File: config.mk
export PLATFORM = ihp-sg13g2
export DESIGN_NAME = if_stage
export DESIGN_NICKNAME = d
export VERILOG_FILES = /design/src/rtl/if_stage.sv
export SDC_FILE = /design/constraint.sdc
export NUM_CORES = 1
export LEC_CHECK = 0
export BUFFER_PORTS_ARGS = -buffer_cell sg13g2_buf_2
export CAP_MARGIN = 15
export CORE_MARGIN = 20
export CORE_UTILIZATION = 35
export CTS_BUF_LIST = sg13g2_buf_8
export DETAILED_ROUTE_END_ITERATION = 16
export PLACE_DENSITY = 0.58
export SYNTH_ARGS = -nofsm -noshare
export SYNTH_HDL_FRONTEND = slang
export SYNTH_SLANG_ARGS = --single-unit
export TNS_END_PERCENT = 10
File: constraint.sdc
create_clock -name clk -period 1.6 [get_ports clk]
set_input_delay 0.08 -clock clk [delete_from_list [all_inputs] [get_ports clk]]
set_output_delay 0.08 -clock clk [all_outputs]
set_load 0.05 [all_outputs]
File: src/rtl/if_stage.sv
// Instruction-fetch stage: owns the fetch PC, keeps one imem request outstanding
// and fills the IF/ID register, with a one-entry skid to absorb decode stalls.
module if_stage #(
  parameter logic [31:0] RESET_VECTOR = 32'h0000_0000,
  parameter logic [31:0] NOP_INSN     = 32'h0000_0013,
  parameter int unsigned HART_ST_W    = 4
) (
  input  logic                 clk,
  input  logic                 reset,
  output logic                 imem_req,
  output logic [31:0]          imem_addr,
  input  logic                 imem_rdy,
  input  logic [31:0]          imem_rd_data,
  input  logic                 stall,
  input  logic                 flush,
  input  logic                 redirect_en,
  input  logic [31:0]          redirect_pc,
  input  logic [HART_ST_W-1:0] hart_st,
  output logic                 fetch_busy,
  output logic [31:0]          pc,
  output logic [31:0]          if_pc,
  output logic [31:0]          if_insn,
  output logic                 if_en,
  output logic [HART_ST_W-1:0] if_hart_st
);

  localparam int unsigned   XLEN     = 32;
  localparam logic [XLEN-1:0] PC_STEP  = XLEN'(4);
  localparam logic [XLEN-1:0] RESET_PC = {RESET_VECTOR[31:2], 2'b00};

  typedef enum logic [1:0] {
    S_FETCH = 2'd0,
    S_HOLD  = 2'd1,
    S_DROP  = 2'd2
  } state_e;

  state_e                state_q, state_d;
  logic [XLEN-1:0]       fetch_pc_q, fetch_pc_d;
  logic                  imem_req_q, imem_req_d;
  logic [XLEN-1:0]       imem_addr_q, imem_addr_d;
  logic [XLEN-1:0]       skid_insn_q, skid_insn_d;
  logic [XLEN-1:0]       skid_pc_q, skid_pc_d;
  logic [HART_ST_W-1:0]  skid_hart_q, skid_hart_d;
  logic [XLEN-1:0]       pc_q, pc_d;
  logic [XLEN-1:0]       if_pc_q, if_pc_d;
  logic [XLEN-1:0]       if_insn_q, if_insn_d;
  logic                  if_en_q, if_en_d;
  logic [HART_ST_W-1:0]  if_hart_st_q, if_hart_st_d;

  logic                  rsp;
  logic [XLEN-1:0]       redirect_tgt;
  logic                  load_fetch, load_skid, load_bubble;
  logic                  unused_redirect_lsb;

  // A response only counts while our own request is on the bus.
  assign rsp                 = imem_rdy & imem_req_q;
  assign redirect_tgt        = {redirect_pc[31:2], 2'b00};
  assign unused_redirect_lsb = ^redirect_pc[1:0];

  always_comb begin
    state_d      = state_q;
    fetch_pc_d   = fetch_pc_q;
    skid_insn_d  = skid_insn_q;
    skid_pc_d    = skid_pc_q;
    skid_hart_d  = skid_hart_q;
    pc_d         = pc_q;
    if_pc_d      = if_pc_q;
    if_insn_d    = if_insn_q;
    if_en_d      = if_en_q;
    if_hart_st_d = if_hart_st_q;
    load_fetch   = 1'b0;
    load_skid    = 1'b0;
    load_bubble  = 1'b0;

    unique case (state_q)
      S_FETCH: begin
        if (redirect_en) begin
          fetch_pc_d  = redirect_tgt;
          state_d     = rsp ? S_FETCH : S_DROP;
          load_bubble = !stall;
        end else if (rsp) begin
          if (!stall) begin
            load_fetch = 1'b1;
            fetch_pc_d = fetch_pc_q + PC_STEP;
          end else begin
            skid_insn_d = imem_rd_data;
            skid_pc_d   = fetch_pc_q;
            skid_hart_d = hart_st;
            state_d     = S_HOLD;
          end
        end else begin
          load_bubble = !stall;
        end
      end
      S_HOLD: begin
        if (redirect_en) begin
          fetch_pc_d  = redirect_tgt;
          state_d     = S_FETCH;
          load_bubble = !stall;
        end else if (!stall) begin
          load_skid  = 1'b1;
          fetch_pc_d = fetch_pc_q + PC_STEP;
          state_d    = S_FETCH;
        end
      end
      S_DROP: begin
        if (redirect_en) begin
          fetch_pc_d = redirect_tgt;
        end
        if (rsp) begin
          state_d = S_FETCH;
        end
        load_bubble = !stall;
      end
      default: begin
        state_d = S_FETCH;
      end
    endcase

    // flush beats every other IF/ID source, including a held entry.
    if (flush || load_bubble) begin
      if_en_d   = 1'b0;
      if_insn_d = NOP_INSN;
    end else if (load_fetch) begin
      pc_d         = fetch_pc_q;
      if_pc_d      = fetch_pc_q + PC_STEP;
      if_insn_d    = imem_rd_data;
      if_en_d      = 1'b1;
      if_hart_st_d = hart_st;
    end else if (load_skid) begin
      pc_d         = skid_pc_q;
      if_pc_d      = skid_pc_q + PC_STEP;
      if_insn_d    = skid_insn_q;
      if_en_d      = 1'b1;
      if_hart_st_d = skid_hart_q;
    end

    // DROP keeps the stale address on the bus until memory answers it.
    imem_req_d  = (state_d != S_HOLD);
    imem_addr_d = (state_d == S_DROP) ? imem_addr_q : fetch_pc_d;
  end

  always_ff @(posedge clk) begin
    if (reset) begin
      state_q      <= S_FETCH;
      fetch_pc_q   <= RESET_PC;
      imem_req_q   <= 1'b0;
      imem_addr_q  <= RESET_PC;
      skid_insn_q  <= NOP_INSN;
      skid_pc_q    <= '0;
      skid_hart_q  <= '0;
      pc_q         <= '0;
      if_pc_q      <= '0;
      if_insn_q    <= NOP_INSN;
      if_en_q      <= 1'b0;
      if_hart_st_q <= '0;
    end else begin
      state_q      <= state_d;
      fetch_pc_q   <= fetch_pc_d;
      imem_req_q   <= imem_req_d;
      imem_addr_q  <= imem_addr_d;
      skid_insn_q  <= skid_insn_d;
      skid_pc_q    <= skid_pc_d;
      skid_hart_q  <= skid_hart_d;
      pc_q         <= pc_d;
      if_pc_q      <= if_pc_d;
      if_insn_q    <= if_insn_d;
      if_en_q      <= if_en_d;
      if_hart_st_q <= if_hart_st_d;
    end
  end

  assign imem_req   = imem_req_q;
  assign imem_addr  = imem_addr_q;
  assign fetch_busy = ((state_q == S_FETCH) && !imem_rdy) || (state_q == S_DROP);
  assign pc         = pc_q;
  assign if_pc      = if_pc_q;
  assign if_insn    = if_insn_q;
  assign if_en      = if_en_q;
  assign if_hart_st = if_hart_st_q;

endmodule
==> results of run 1 <==
[state kept, by name, indices dropped and copies added (netlist names)]
register     cells
imem_addr       32
skid_hart_q      4
state_q          2
if_pc           30
fetch_pc_q      32
if_insn         32
pc              32
skid_pc_q       32
imem_req         1
if_en            1
if_hart_st       4
skid_insn_q     32
[worst register-to-register path, stage delays in order (launching register included)]
cell and delay (ns):
dfrbpq_1 0.20, nand4_1 0.17, buf_2 0.14, nor4_2 0.20, buf_1 0.15, nand3_1 0.09, a221oi_1 0.23, or4_1 0.16
a21oi_1 0.06
[worst max-delay path by stage]
stage,endpoint,slack [ns],from
after floorplan,if_pc[20],0.11,imem_req
after global placement,imem_addr[13],0.02,fetch_pc_q[4]
after detailed placement,imem_addr[25],0.02,fetch_pc_q[4]
after CTS,imem_addr[25],0.005,fetch_pc_q[4]
after global routing,if_pc[19],-0.02,skid_pc_q[3]
final,imem_addr[17],0.08,fetch_pc_q[5]
[through the flow]
step / worst slack (ns) / TNS, ns / hold slack (ns) / area, um2 / power [mW]
2_1_floorplan: 0.112 / 0 / 0.186 / 24700 / 8.89
3_3_place_gp: 0.0180 / 0 / 0.257 / 27300 / 9.29
3_5_place_dp: 0.0214 / 0 / 0.263 / 27300 / 9.30
4_1_cts: 0.00458 / 0 / 0.0112 / 28900 / 12.8
5_1_grt: -0.0236 / -0.108 / 0.0208 / 29100 / 13.1
6_report: 0.0789 / 0 / 0.0395 / 29100 / 12.7
[cell usage in the layout (no fill, tap or decap), drive strengths merged, types with 10 or more instances in the layout]
cell,instances
a21o,10
a21oi,151
a221oi,16
a22oi,25
and2,19
buf,482
dfrbpq,234
dlygate4sd3,39
inv,42
mux2,63
nand2,238
nand3,41
nand4,31
nor2,178
nor3,85
nor4,22
o21ai,79
tiehi,234
xnor2,38
xor2,20
[layer usage]
metal   up-vias  track usage
Metal1     6162            -
Metal2     5344        0.192
Metal3      224        0.150
Metal4        0      0.00150
Metal5        -            0
[power by group through the flow]
stage / Sequential (mW) / Clock (mW) / Combinational, mW
floorplan: 8.37 / 0 / 0.522
global placement: 8.24 / 0 / 1.05
detailed placement: 8.25 / 0 / 1.05
CTS: 8.16 / 3.52 / 1.12
global route: 8.17 / 3.74 / 1.23
finish: 8.17 / 3.45 / 1.12
[what timing repair did]
action,in CTS,in global routing
setup buffers,0,6
hold buffers,39,0
endpoints found under the hold margin,40,0
endpoints found under the setup margin,0,66
gates resized for setup,0,22
[layout make-up]
class	count	area, um2
Tie cell	234	1700
Multi-Input combinational cell	1053	10200
Clock inverter	5	29.0
Clock buffer	41	967
Fill cell	4073	35900
Sequential cell	234	11500
Inverter	37	201
Timing Repair Buffer	480	4470
[kinds of logic after synthesis]
group,Yosys count,share of synthesized area
xor gates and xnor gates,58,0.0366
muxes,63,0.0496
AOI/OAI and AO/OA,281,0.118
DFF,234,0.498
other,1,0.000315
and+or+nand+nor,651,0.235
buffers and inverters,189,0.0622
==> metrics.txt, run 1 <==
# TYPE chip_impl_metric gauge
chip_impl_metric{name="final_cell_utilization_of_the_core",unit=""} 0.448
chip_impl_metric{name="antenna_cells",unit=""} 0
chip_impl_metric{name="critPathMaxFanout",unit=""} 4
chip_impl_metric{name="timing.clock.skew",unit="ns"} 0.0169
chip_impl_metric{name="comb_pwr_share",unit=""} 0.088
chip_impl_metric{name="power_density",unit="mW/mm2"} 438
chip_impl_metric{name="synthDistinctLibCells",unit=""} 34
chip_impl_info{name="outcome",value="complete, no violations"} 1
chip_impl_metric{name="post-route-period-util",unit=""} 0.951
chip_impl_info{name="synth_commonest_cells",value="nand2_1 (238), dfrbpq_1 (234), nor2_1 (177)"} 1
chip_impl_metric{name="p_seq_frac",unit=""} 0.641
chip_impl_metric{name="min_delay_path_depth",unit=""} 3
chip_impl_metric{name="sw_frac_of_total",unit=""} 0.184
chip_impl_metric{name="grt_pass1_wl",unit="um"} 87100
chip_impl_metric{name="metal3RoutedLength",unit="um"} 28400
chip_impl_metric{name="synth_top_area_share",unit=""} 0.498
chip_impl_metric{name="final_max_slew_viol_count",unit=""} 0
chip_impl_metric{name="worst_slew_margin_rel",unit=""} 0.868
chip_impl_metric{name="antenna_left",unit=""} 0
chip_impl_metric{name="clkSinkCount",unit=""} 234
chip_impl_metric{name="layout-area-overhead-vs-synth",unit="%"} 26.1
chip_impl_info{name="ctsRootBufferMaster",value="buf_8"} 1
chip_impl_metric{name="globalRouteTotalUtil",unit=""} 0.0851
chip_impl_metric{name="gp_congestion",unit=""} 0.510
chip_impl_metric{name="worst-r2r-cell-count",unit=""} 8
chip_impl_info{name="tritoncts_clock_tree",value="built"} 1
chip_impl_metric{name="critPathBufInv",unit=""} 2
chip_impl_metric{name="fp.dieW",unit="um"} 297
chip_impl_metric{name="detail_route.iter0.violations",unit=""} 513
chip_impl_metric{name="initial_core_util",unit=""} 0.355
chip_impl_metric{name="layout-drive-gt1-share",unit=""} 0.155
chip_impl_metric{name="drt_pass1_iterations",unit=""} 4
chip_impl_info{name="min-delay-path-class",value="input port to register"} 1
chip_impl_metric{name="die-area",unit="mm2"} 0.0879
chip_impl_metric{name="worst_ep_arrival_time",unit="ns"} 1.69
chip_impl_metric{name="clk_latency",unit="ns"} 0.29
chip_impl_metric{name="dp.final_hpwl",unit="um"} 47700
chip_impl_info{name="ys_dominant_reg_cell",value="dfrbpq_1"} 1
chip_impl_info{name="critical_path_startpoint_category",value="register"} 1
chip_impl_metric{name="metal2Wirelength",unit="um"} 28500
chip_impl_metric{name="global_route.overflow_total",unit=""} 0
chip_impl_info{name="yosysMostFrequentCell",value="nand2_1"} 1
chip_impl_metric{name="report.final.setup_viol",unit=""} 0
chip_impl_metric{name="die_height",unit="um"} 297
chip_impl_info{name="synth.top_cells.by_area",value="dfrbpq_1 (50%), nand2_1 (7.5%), a21oi_1 (5.9%), nor2_1 (5.6%), mux2_1 (5.0%)"} 1
chip_impl_metric{name="dr_total_vias",unit=""} 11700
chip_impl_info{name="critPathKind",value="register to register"} 1
chip_impl_metric{name="fin_crit",unit="ns"} 1.52
chip_impl_metric{name="design_internal_power",unit="mW"} 10.4
chip_impl_metric{name="avgRoutedWirePerCell",unit="um"} 28.1
chip_impl_metric{name="ir_drop_worst_case_vdd",unit="mV"} 15.8
chip_impl_metric{name="cp_num_cells",unit=""} 8
chip_impl_metric{name="place.detailed.instances",unit=""} 1993
chip_impl_metric{name="num-nets-final",unit=""} 2153
chip_impl_metric{name="place.port_buffers",unit=""} 206
chip_impl_metric{name="max_freq",unit="MHz"} 657
chip_impl_metric{name="detailed_route_wire_length",unit="um"} 58500
chip_impl_metric{name="fanout_violations",unit=""} 0
chip_impl_metric{name="worst-r2r-setup-slack",unit="ns"} 0.08
chip_impl_metric{name="crit_path_max_incr_delay",unit="ns"} 0.23
chip_impl_metric{name="route.metal4.wl",unit="um"} 1580
chip_impl_metric{name="cts-root-to-sink-buffers",unit=""} 3
chip_impl_metric{name="power.net_switching",unit="mW"} 2.35
chip_impl_metric{name="antenna_violations_before_repair",unit=""} 0
chip_impl_info{name="worstPathCellList",value="nand4_1 > buf_2 > nor4_2 > buf_1 > nand3_1 > a221oi_1 > or4_1 > a21oi_1"} 1
chip_impl_info{name="critPathSlowestCell",value="a221oi_1"} 1
chip_impl_metric{name="well_tap_count",unit=""} 0
chip_impl_metric{name="max-cap-violations",unit=""} 0
chip_impl_metric{name="ys_seq_area_frac",unit=""} 0.498
chip_impl_metric{name="postSynthRegisterBits",unit=""} 234
chip_impl_metric{name="yosysWarnings",unit=""} 1
chip_impl_info{name="min_from",value="redirect_pc[23]"} 1
chip_impl_metric{name="drc_errors",unit=""} 0
chip_impl_metric{name="layout.cells.non_filler",unit=""} 2084
chip_impl_metric{name="power_frac_clock",unit=""} 0.271
chip_impl_info{name="post-synth-top-area-cell",value="dfrbpq_1"} 1
chip_impl_metric{name="finalHoldViolations",unit=""} 0
chip_impl_metric{name="grt_start_max_net_pins",unit=""} 9
chip_impl_metric{name="count_of_h_tree_levels_built_during_cts",unit=""} 3
chip_impl_metric{name="clk_transition_reported_paths",unit="ns"} 0.03
chip_impl_metric{name="io-pin-count",unit=""} 209
chip_impl_info{name="hold_path_end",value="fetch_pc_q[23]"} 1
chip_impl_metric{name="tritoncts.num_buffers",unit=""} 39
chip_impl_metric{name="netlist_area_before_placement",unit="mm2"} 0.0230
chip_impl_metric{name="power.leakage",unit="nW"} 2350
chip_impl_metric{name="critical_path_required",unit="ns"} 1.77
chip_impl_metric{name="core",unit="mm2"} 0.0649
chip_impl_info{name="cp_endpoint_kind",value="register"} 1
chip_impl_metric{name="postSynthCellCount",unit=""} 1477
chip_impl_metric{name="first_global_vias",unit=""} 12400
chip_impl_metric{name="syn-mean-instance-area",unit="um2"} 15.6
chip_impl_info{name="worst_r2r_endpoint",value="imem_addr[17]"} 1
chip_impl_metric{name="num_rows",unit=""} 67
chip_impl_info{name="timing.critical_path.max_delay_family",value="simple AND/OR/NAND/NOR gates"} 1
chip_impl_metric{name="vias_per_cell",unit=""} 5.63
chip_impl_metric{name="timing_worst_slew_pin_value",unit="ns"} 0.331
chip_impl_info{name="rsz_0062_raised_after_global_routing",value="true"} 1
chip_impl_info{name="topRoutingLayerUsed",value="Metal4"} 1
chip_impl_info{name="regToRegStartpoint",value="fetch_pc_q[5]"} 1
No activity file was read; power rests on OpenSTA's default activity.
==> inputs of run 2 (changes only) <==
- ABC_AREA: unset -> 1
- CTS_BUF_LIST: sg13g2_buf_8 -> unset
==> metrics.txt, run 2 <==
# TYPE chip_impl_metric gauge
chip_impl_metric{name="totalNegativeSetupSlack",unit="ns"} -23.72
chip_impl_metric{name="final_max_slew_viol_count",unit=""} 0
chip_impl_info{name="tritoncts_clock_tree",value="built"} 1
chip_impl_metric{name="place.port_buffers",unit=""} 206
chip_impl_info{name="cp_endpoint_kind",value="register"} 1
chip_impl_metric{name="timing.clock.skew",unit="ns"} 0.0102
chip_impl_metric{name="synthDistinctLibCells",unit=""} 30
chip_impl_metric{name="worst_slew_margin_rel",unit=""} 0.884
chip_impl_metric{name="layout-drive-gt1-share",unit=""} 0.187
chip_impl_metric{name="min_delay_path_depth",unit=""} 3
chip_impl_metric{name="tritoncts.num_buffers",unit=""} 39
chip_impl_metric{name="clk_transition_reported_paths",unit="ns"} 0.03
chip_impl_info{name="failed_checks",value="negative setup slack"} 1
chip_impl_metric{name="antenna_cells",unit=""} 0
chip_impl_metric{name="ys_seq_area_frac",unit=""} 0.533
chip_impl_info{name="ctsRootBufferMaster",value="buf_8"} 1
chip_impl_metric{name="core",unit="mm2"} 0.0599
chip_impl_metric{name="synth_top_area_share",unit=""} 0.533
chip_impl_metric{name="die_height",unit="um"} 288
chip_impl_metric{name="post_layout_worst_setup_margin",unit="ns"} -0.817
chip_impl_metric{name="post-route-period-util",unit=""} 1.51
chip_impl_metric{name="syn-mean-instance-area",unit="um2"} 15.1
chip_impl_info{name="synth_comb_area_leader",value="compound AO/OA/AOI/OAI gates"} 1
chip_impl_info{name="most-common-layout-cells",value="a21oi_1 (273), buf_1 (257), buf_2 (246)"} 1
chip_impl_metric{name="area_share_of_xor_xnor_cells_in_the_synthesized_design",unit=""} 0.0121
chip_impl_metric{name="max_freq",unit="MHz"} 414
chip_impl_metric{name="die-area",unit="mm2"} 0.0829
chip_impl_info{name="min-delay-path-class",value="input port to register"} 1
chip_impl_metric{name="drt_pass1_iterations",unit=""} 4
chip_impl_metric{name="gp_congestion",unit=""} 0.510
chip_impl_info{name="regToRegStartpoint",value="fetch_pc_q[2]"} 1
chip_impl_info{name="post-synth-top-area-cell",value="dfrbpq_1"} 1
chip_impl_metric{name="timing_worst_slew_pin_value",unit="ns"} 0.292
chip_impl_metric{name="simple_logic_cell_fraction_of_the_synthesized_area",unit=""} 0.112
chip_impl_metric{name="cts-root-to-sink-buffers",unit=""} 3
chip_impl_metric{name="clk_latency",unit="ns"} 0.30
chip_impl_metric{name="synth-compound-area-share",unit=""} 0.259
chip_impl_metric{name="layout-area-overhead-vs-synth",unit="%"} 37.4
chip_impl_info{name="critical_path_startpoint_category",value="register"} 1
chip_impl_metric{name="critPathMaxFanout",unit=""} 3
chip_impl_metric{name="detailed_route_wire_length",unit="um"} 54200
chip_impl_metric{name="fanout_violations",unit=""} 0
chip_impl_metric{name="netlist_area_before_placement",unit="mm2"} 0.0215
chip_impl_metric{name="clkSinkCount",unit=""} 234
chip_impl_metric{name="synth.area.mux_share",unit=""} 0
chip_impl_metric{name="max-cap-violations",unit=""} 0
chip_impl_metric{name="dp.final_hpwl",unit="um"} 43800
chip_impl_metric{name="dr_total_vias",unit=""} 11600
chip_impl_metric{name="power_density",unit="mW/mm2"} 495
chip_impl_info{name="synth_commonest_cells",value="a21oi_1 (282), dfrbpq_1 (234), o21ai_1 (221)"} 1
chip_impl_metric{name="report.final.setup_viol",unit=""} 51
chip_impl_metric{name="grt_pass1_wl",unit="um"} 81600
chip_impl_metric{name="num-nets-final",unit=""} 2227
chip_impl_info{name="min_from",value="imem_rd_data[14]"} 1
chip_impl_metric{name="well_tap_count",unit=""} 0
chip_impl_info{name="synth.top_cells.by_area",value="dfrbpq_1 (53%), a21oi_1 (12%), o21ai_1 (9.3%), inv_1 (4.4%), nand2_1 (3.9%)"} 1
chip_impl_info{name="critPathKind",value="register to register"} 1
chip_impl_metric{name="initial_core_util",unit=""} 0.359
chip_impl_metric{name="power.leakage",unit="nW"} 2050
chip_impl_metric{name="antenna_violations_before_repair",unit=""} 0
chip_impl_metric{name="yosysWarnings",unit=""} 1
chip_impl_metric{name="worst_ep_arrival_time",unit="ns"} 2.59
chip_impl_metric{name="global_route.overflow_total",unit=""} 0
chip_impl_info{name="outcome",value="finished, violations left"} 1
chip_impl_metric{name="detail_route.iter0.violations",unit=""} 378
chip_impl_metric{name="critical_path_required",unit="ns"} 1.77
chip_impl_metric{name="finalHoldViolations",unit=""} 0
chip_impl_metric{name="worst-r2r-setup-slack",unit="ns"} -0.82
chip_impl_info{name="ys_dominant_reg_cell",value="dfrbpq_1"} 1
chip_impl_metric{name="fp.dieW",unit="um"} 288
chip_impl_metric{name="filler_cell_count_in_the_final_layout",unit=""} 3621
chip_impl_metric{name="avgRoutedWirePerCell",unit="um"} 25.2
chip_impl_metric{name="first_global_vias",unit=""} 12100
chip_impl_metric{name="num_rows",unit=""} 64
chip_impl_metric{name="vias_per_cell",unit=""} 5.36
chip_impl_metric{name="finalHoldWorstSlack",unit="ns"} 0.0320
chip_impl_info{name="commonest_non_fill_non_tap_cell_in_the_layout",value="a21oi_1"} 1
chip_impl_info{name="hold_path_end",value="skid_insn_q[14]"} 1
chip_impl_metric{name="grt_start_max_net_pins",unit=""} 9
chip_impl_metric{name="count_of_h_tree_levels_built_during_cts",unit=""} 3
chip_impl_metric{name="postSynthCellCount",unit=""} 1422
chip_impl_metric{name="io-pin-count",unit=""} 209
chip_impl_info{name="rsz_0062_raised_after_global_routing",value="true"} 1
chip_impl_info{name="yosysMostFrequentCell",value="a21oi_1"} 1
chip_impl_metric{name="globalRouteTotalUtil",unit=""} 0.0849
chip_impl_metric{name="fin_crit",unit="ns"} 2.42
chip_impl_metric{name="postSynthRegisterBits",unit=""} 234
chip_impl_metric{name="worst-r2r-cell-count",unit=""} 23
chip_impl_metric{name="drc_errors",unit=""} 0
chip_impl_metric{name="antenna_left",unit=""} 0
chip_impl_metric{name="ir_drop_worst_case_vdd",unit="mV"} 17.2
chip_impl_metric{name="final_cell_utilization_of_the_core",unit=""} 0.493
chip_impl_info{name="worst_r2r_endpoint",value="imem_addr[30]"} 1
[run 2: cell types whose count changed after synthesis, sizes merged, moves of 69 or more]
cell	before	now
o21ai	79	221
inv	37	176
a21oi	151	283
nand2	238	130
nor2	178	74
nor3	85	16
[run 2: power by group]
part	switching (mW)	total (mW)	internal, mW
Combinational	0.771	1.18	0.412
Sequential	0.0736	8.23	8.16
Clock	1.81	5.22	3.40
Total	2.66	14.6	12.0
[run 2: how the worst max path moves through the flow]
stage                             start       endpoint  slack [ns]  cells after the start
after detailed placement   skid_pc_q[3]      if_pc[30]       -0.85                     28
after global routing      fetch_pc_q[2]  imem_addr[31]       -1.09                     19
after CTS                  skid_pc_q[2]      if_pc[30]       -0.79                     28
after floorplan            skid_pc_q[3]      if_pc[31]       -0.98                     28
after global placement     skid_pc_q[3]      if_pc[31]       -0.80                     27
final                     fetch_pc_q[2]  imem_addr[30]       -0.82                     23
[run 2: kinds of logic (layout without fill, tap and decap cells)]
| kind of cell | count (synthesis) | count (layout) |
|---|---|---|
| flip-flops | 234 | 234 |
| buffers and inverters | 288 | 787 |
| other | 1 | 234 |
| XOR/XNOR | 18 | 18 |
| AO/OA/AOI/OAI | 590 | 590 |
| AND/OR/NAND/NOR | 291 | 291 |
[run 2: cell type report]
type | count | area (um2) | share of cell area
flip-flops and latches | 234 | 11500 | 0.388
clock buffers | 42 | 1710 | 0.0578
multi-input cells | 899 | 8440 | 0.285
inverters | 176 | 963 | 0.0326
repair buffers | 569 | 5280 | 0.179
tie cells | 234 | 1700 | 0.0574
[run 2: metrics by stage]
step                      std cells  power (mW)  instance area (um2)  setup slack [ns]
after global placement         2050        9.38                26800            -0.800
after global routing           2154        15.1                29600             -1.09
final                          2154        14.6                29600            -0.817
after floorplan                1655        8.94                23200            -0.982
after detailed placement       2050        9.39                26800            -0.853
after CTS                      2148        14.7                29300            -0.788
[run 2: worst max-delay path, cell delays in order, from the launching register on]
cell and delay [ns]:
dfrbpq_2 0.19, nand2_2 0.06, nor3_2 0.09, nand4_1 0.11, buf_4 0.11, nor3_2 0.08, nand4_1 0.17, nor3_2 0.11
nand4_1 0.17, nor3_2 0.11, nand4_1 0.14, buf_4 0.12, nor3_2 0.09, buf_2 0.11, nand3_1 0.13, buf_2 0.12
nand3_1 0.04, nand2_1 0.07, nand2_2 0.04, nand2_2 0.05, nand2_2 0.04, nand2_2 0.05, nand2_2 0.03, a21oi_1 0.05
[run 2: repair_timing]
item                       CTS  global route
setup buffers               22             9
setup endpoints to repair   53           125
hold endpoints to repair    51             2
resized for setup           24            42
hold buffers                34             2
pin swaps                   12            17
[run 2: per-layer routing]
layer / wire (um) / vias up / track usage / part of all wire
Metal3: 26800 / 183 / 0.153 / 0.49
Metal4: 931 / 0 / 0 / 0.017
Metal1: - / 6227 / - / -
Metal2: 26500 / 5146 / 0.190 / 0.49
Metal5: 0 / - / 0 / 0
==> inputs of run 3 (changes only) <==
- ABC_AREA: 1 -> unset
==> metrics.txt, run 3 (same netlist as run 1, synthesis figures left out) <==
# TYPE chip_impl_metric gauge
chip_impl_metric{name="fin_crit",unit="ns"} 1.56
chip_impl_metric{name="p_seq_frac",unit=""} 0.564
chip_impl_info{name="outcome",value="complete, no violations"} 1
chip_impl_metric{name="drc_errors",unit=""} 0
chip_impl_metric{name="avgRoutedWirePerCell",unit="um"} 28.2
chip_impl_metric{name="num_rows",unit=""} 67
chip_impl_metric{name="clk_transition_reported_paths",unit="ns"} 0.03
chip_impl_info{name="critical_path_startpoint_category",value="register"} 1
chip_impl_metric{name="final_max_slew_viol_count",unit=""} 0
chip_impl_info{name="worstPathCellList",value="nand4_1 > nor4_2 > nand3_1 > nor3_1 > o21ai_1 > a21oi_1"} 1
chip_impl_metric{name="cts-root-to-sink-buffers",unit=""} 3
chip_impl_metric{name="layout-drive-gt1-share",unit=""} 0.157
chip_impl_metric{name="place.port_buffers",unit=""} 206
chip_impl_metric{name="grt_pass1_wl",unit="um"} 87100
chip_impl_metric{name="layout-area-overhead-vs-synth",unit="%"} 29.3
chip_impl_metric{name="power.net_switching",unit="mW"} 2.59
chip_impl_metric{name="report.final.setup_viol",unit=""} 0
chip_impl_info{name="commonest_non_fill_non_tap_cell_in_the_layout",value="buf_2"} 1
chip_impl_info{name="critPathKind",value="register to register"} 1
chip_impl_metric{name="grt_start_max_net_pins",unit=""} 9
chip_impl_metric{name="detail_route.iter0.violations",unit=""} 534
chip_impl_metric{name="vias_per_cell",unit=""} 5.62
chip_impl_info{name="critPathSlowestCell",value="nand3_1"} 1
chip_impl_info{name="cp_endpoint_kind",value="register"} 1
chip_impl_metric{name="comb_pwr_share",unit=""} 0.077
chip_impl_metric{name="clkSinkCount",unit=""} 234
chip_impl_metric{name="global_route.overflow_total",unit=""} 0
chip_impl_metric{name="critPathBufInv",unit=""} 0
chip_impl_metric{name="drt_pass1_iterations",unit=""} 5
chip_impl_metric{name="power_frac_clock",unit=""} 0.358
chip_impl_metric{name="antenna_cells",unit=""} 0
chip_impl_metric{name="final_cell_utilization_of_the_core",unit=""} 0.459
chip_impl_metric{name="io-pin-count",unit=""} 209
chip_impl_metric{name="critical_path_required",unit="ns"} 1.76
chip_impl_info{name="min-delay-path-class",value="input port to register"} 1
chip_impl_metric{name="timing.clock.skew",unit="ns"} 0.00650
chip_impl_metric{name="worst_ep_arrival_time",unit="ns"} 1.72
chip_impl_metric{name="worst_slew_margin_rel",unit=""} 0.874
chip_impl_metric{name="antenna_left",unit=""} 0
chip_impl_info{name="most-common-layout-cells",value="buf_2 (238), nand2_1 (237), tiehi (234)"} 1
chip_impl_metric{name="die_height",unit="um"} 297
chip_impl_info{name="tritoncts_clock_tree",value="built"} 1
chip_impl_metric{name="max-cap-violations",unit=""} 0
chip_impl_metric{name="finalHoldWorstSlack",unit="ns"} 0.0252
chip_impl_info{name="timing.critical_path.max_delay_family",value="simple AND/OR/NAND/NOR gates"} 1
chip_impl_metric{name="well_tap_count",unit=""} 0
chip_impl_metric{name="core",unit="mm2"} 0.0649
chip_impl_metric{name="design_internal_power",unit="mW"} 11.9
chip_impl_metric{name="fanout_violations",unit=""} 0
chip_impl_metric{name="sw_frac_of_total",unit=""} 0.179
chip_impl_metric{name="place.detailed.instances",unit=""} 1993
chip_impl_metric{name="post-route-period-util",unit=""} 0.973
chip_impl_metric{name="max_freq",unit="MHz"} 642
chip_impl_metric{name="dp.final_hpwl",unit="um"} 47700
chip_impl_metric{name="gp_congestion",unit=""} 0.510
chip_impl_metric{name="antenna_violations_before_repair",unit=""} 0
chip_impl_metric{name="ir_drop_worst_case_vdd",unit="mV"} 27.7
chip_impl_metric{name="totalNegativeSetupSlack",unit="ns"} 0
chip_impl_info{name="ctsRootBufferMaster",value="buf_8"} 1
chip_impl_metric{name="num-nets-final",unit=""} 2150
chip_impl_info{name="rsz_0062_raised_after_global_routing",value="true"} 1
chip_impl_metric{name="layout.cells.non_filler",unit=""} 2077
chip_impl_metric{name="critPathMaxFanout",unit=""} 5
chip_impl_metric{name="tritoncts.num_buffers",unit=""} 39
chip_impl_metric{name="post_layout_worst_setup_margin",unit="ns"} 0.0435
chip_impl_metric{name="dr_total_vias",unit=""} 11700
chip_impl_metric{name="initial_core_util",unit=""} 0.355
chip_impl_metric{name="detailed_route_wire_length",unit="um"} 58500
chip_impl_metric{name="finalHoldViolations",unit=""} 0
chip_impl_metric{name="globalRouteTotalUtil",unit=""} 0.0852
chip_impl_metric{name="die-area",unit="mm2"} 0.0879
chip_impl_metric{name="power.leakage",unit="nW"} 2320
chip_impl_metric{name="clk_latency",unit="ns"} 0.30
chip_impl_metric{name="fp.dieW",unit="um"} 297
chip_impl_metric{name="count_of_h_tree_levels_built_during_cts",unit=""} 3
chip_impl_metric{name="power_density",unit="mW/mm2"} 487
chip_impl_metric{name="timing_worst_slew_pin_value",unit="ns"} 0.317
chip_impl_metric{name="dpl_worst_slack",unit="ns"} 0.0214
chip_impl_metric{name="first_global_vias",unit=""} 12400
chip_impl_metric{name="crit_path_max_incr_delay",unit="ns"} 0.27
run 3: changes by cell type in the layout (fill, tap and decap cells not counted), moves of 71 or more:
cell / delta
nand2_1: +141
buf_1: -73
o21ai_1: -142
nor2_1: +106
inv_1: -136
a21oi_1: -125
nor3_1: +71
run 3: worst paths after layout:
| path | start | endpoint | slack (ns) | cells past startpoint |
|---|---|---|---|---|
| worst min register to register | if_pc[24] | if_pc[24] | 0.28 | 2 |
| worst max register to register | fetch_pc_q[8] | imem_addr[23] | 0.04 | 6 |
| worst max-delay path | fetch_pc_q[8] | imem_addr[23] | 0.04 | 6 |
| worst min-delay path | redirect_pc[23] | fetch_pc_q[23] | 0.03 | 3 |
run 3: worst reg2reg max path: cells and delay by family, from the launching register on:
family / cells / stage delay (ns)
flops: 1 / 0.25
compound gates: 2 / 0.27
simple gates: 4 / 0.90
run 3: stage by stage:
step	total power [mW]	instance area, um2
finish	14.5	29800
global route	14.9	29800
CTS	14.6	29600
detailed placement	9.30	27300
global placement	9.29	27300
floorplan	8.89	24700
run 3: repair_timing:
| item | CTS | global route |
|---|---|---|
| setup buffers | 0 | 3 |
| endpoints found under the hold margin | 40 | 0 |
| gates resized for setup | 0 | 28 |
| setup endpoints to repair | 0 | 70 |
| hold buffers | 39 | 0 |
run 3: final cells by class:
type,instances,area [um2]
Clock buffer,42,1710
Fill cell,4013,35100
Inverter,37,201
Multi-Input combinational cell,1053,10300
Sequential cell,234,11500
Tie cell,234,1700
Timing Repair Buffer,477,4450
run 3: power groups by stage:
| stage | registers [mW] | logic [mW] | clock network (mW) |
|---|---|---|---|
| floorplan | 8.37 | 0.522 | 0 |
| global placement | 8.24 | 1.05 | 0 |
| detailed placement | 8.25 | 1.05 | 0 |
| CTS | 8.18 | 1.12 | 5.26 |
| global route | 8.19 | 1.23 | 5.49 |
| finish | 8.18 | 1.12 | 5.19 |
run 3: metal layers:
| metal | up-vias | share of wire | routed length [um] | global-route usage |
|---|---|---|---|---|
| Metal1 | 6149 | - | - | - |
| Metal2 | 5312 | 0.49 | 28700 | 0.194 |
| Metal3 | 197 | 0.49 | 28500 | 0.150 |
| Metal4 | 6 | 0.022 | 1320 | 0.000726 |
| Metal5 | - | 0.00072 | 42 | 0.000155 |
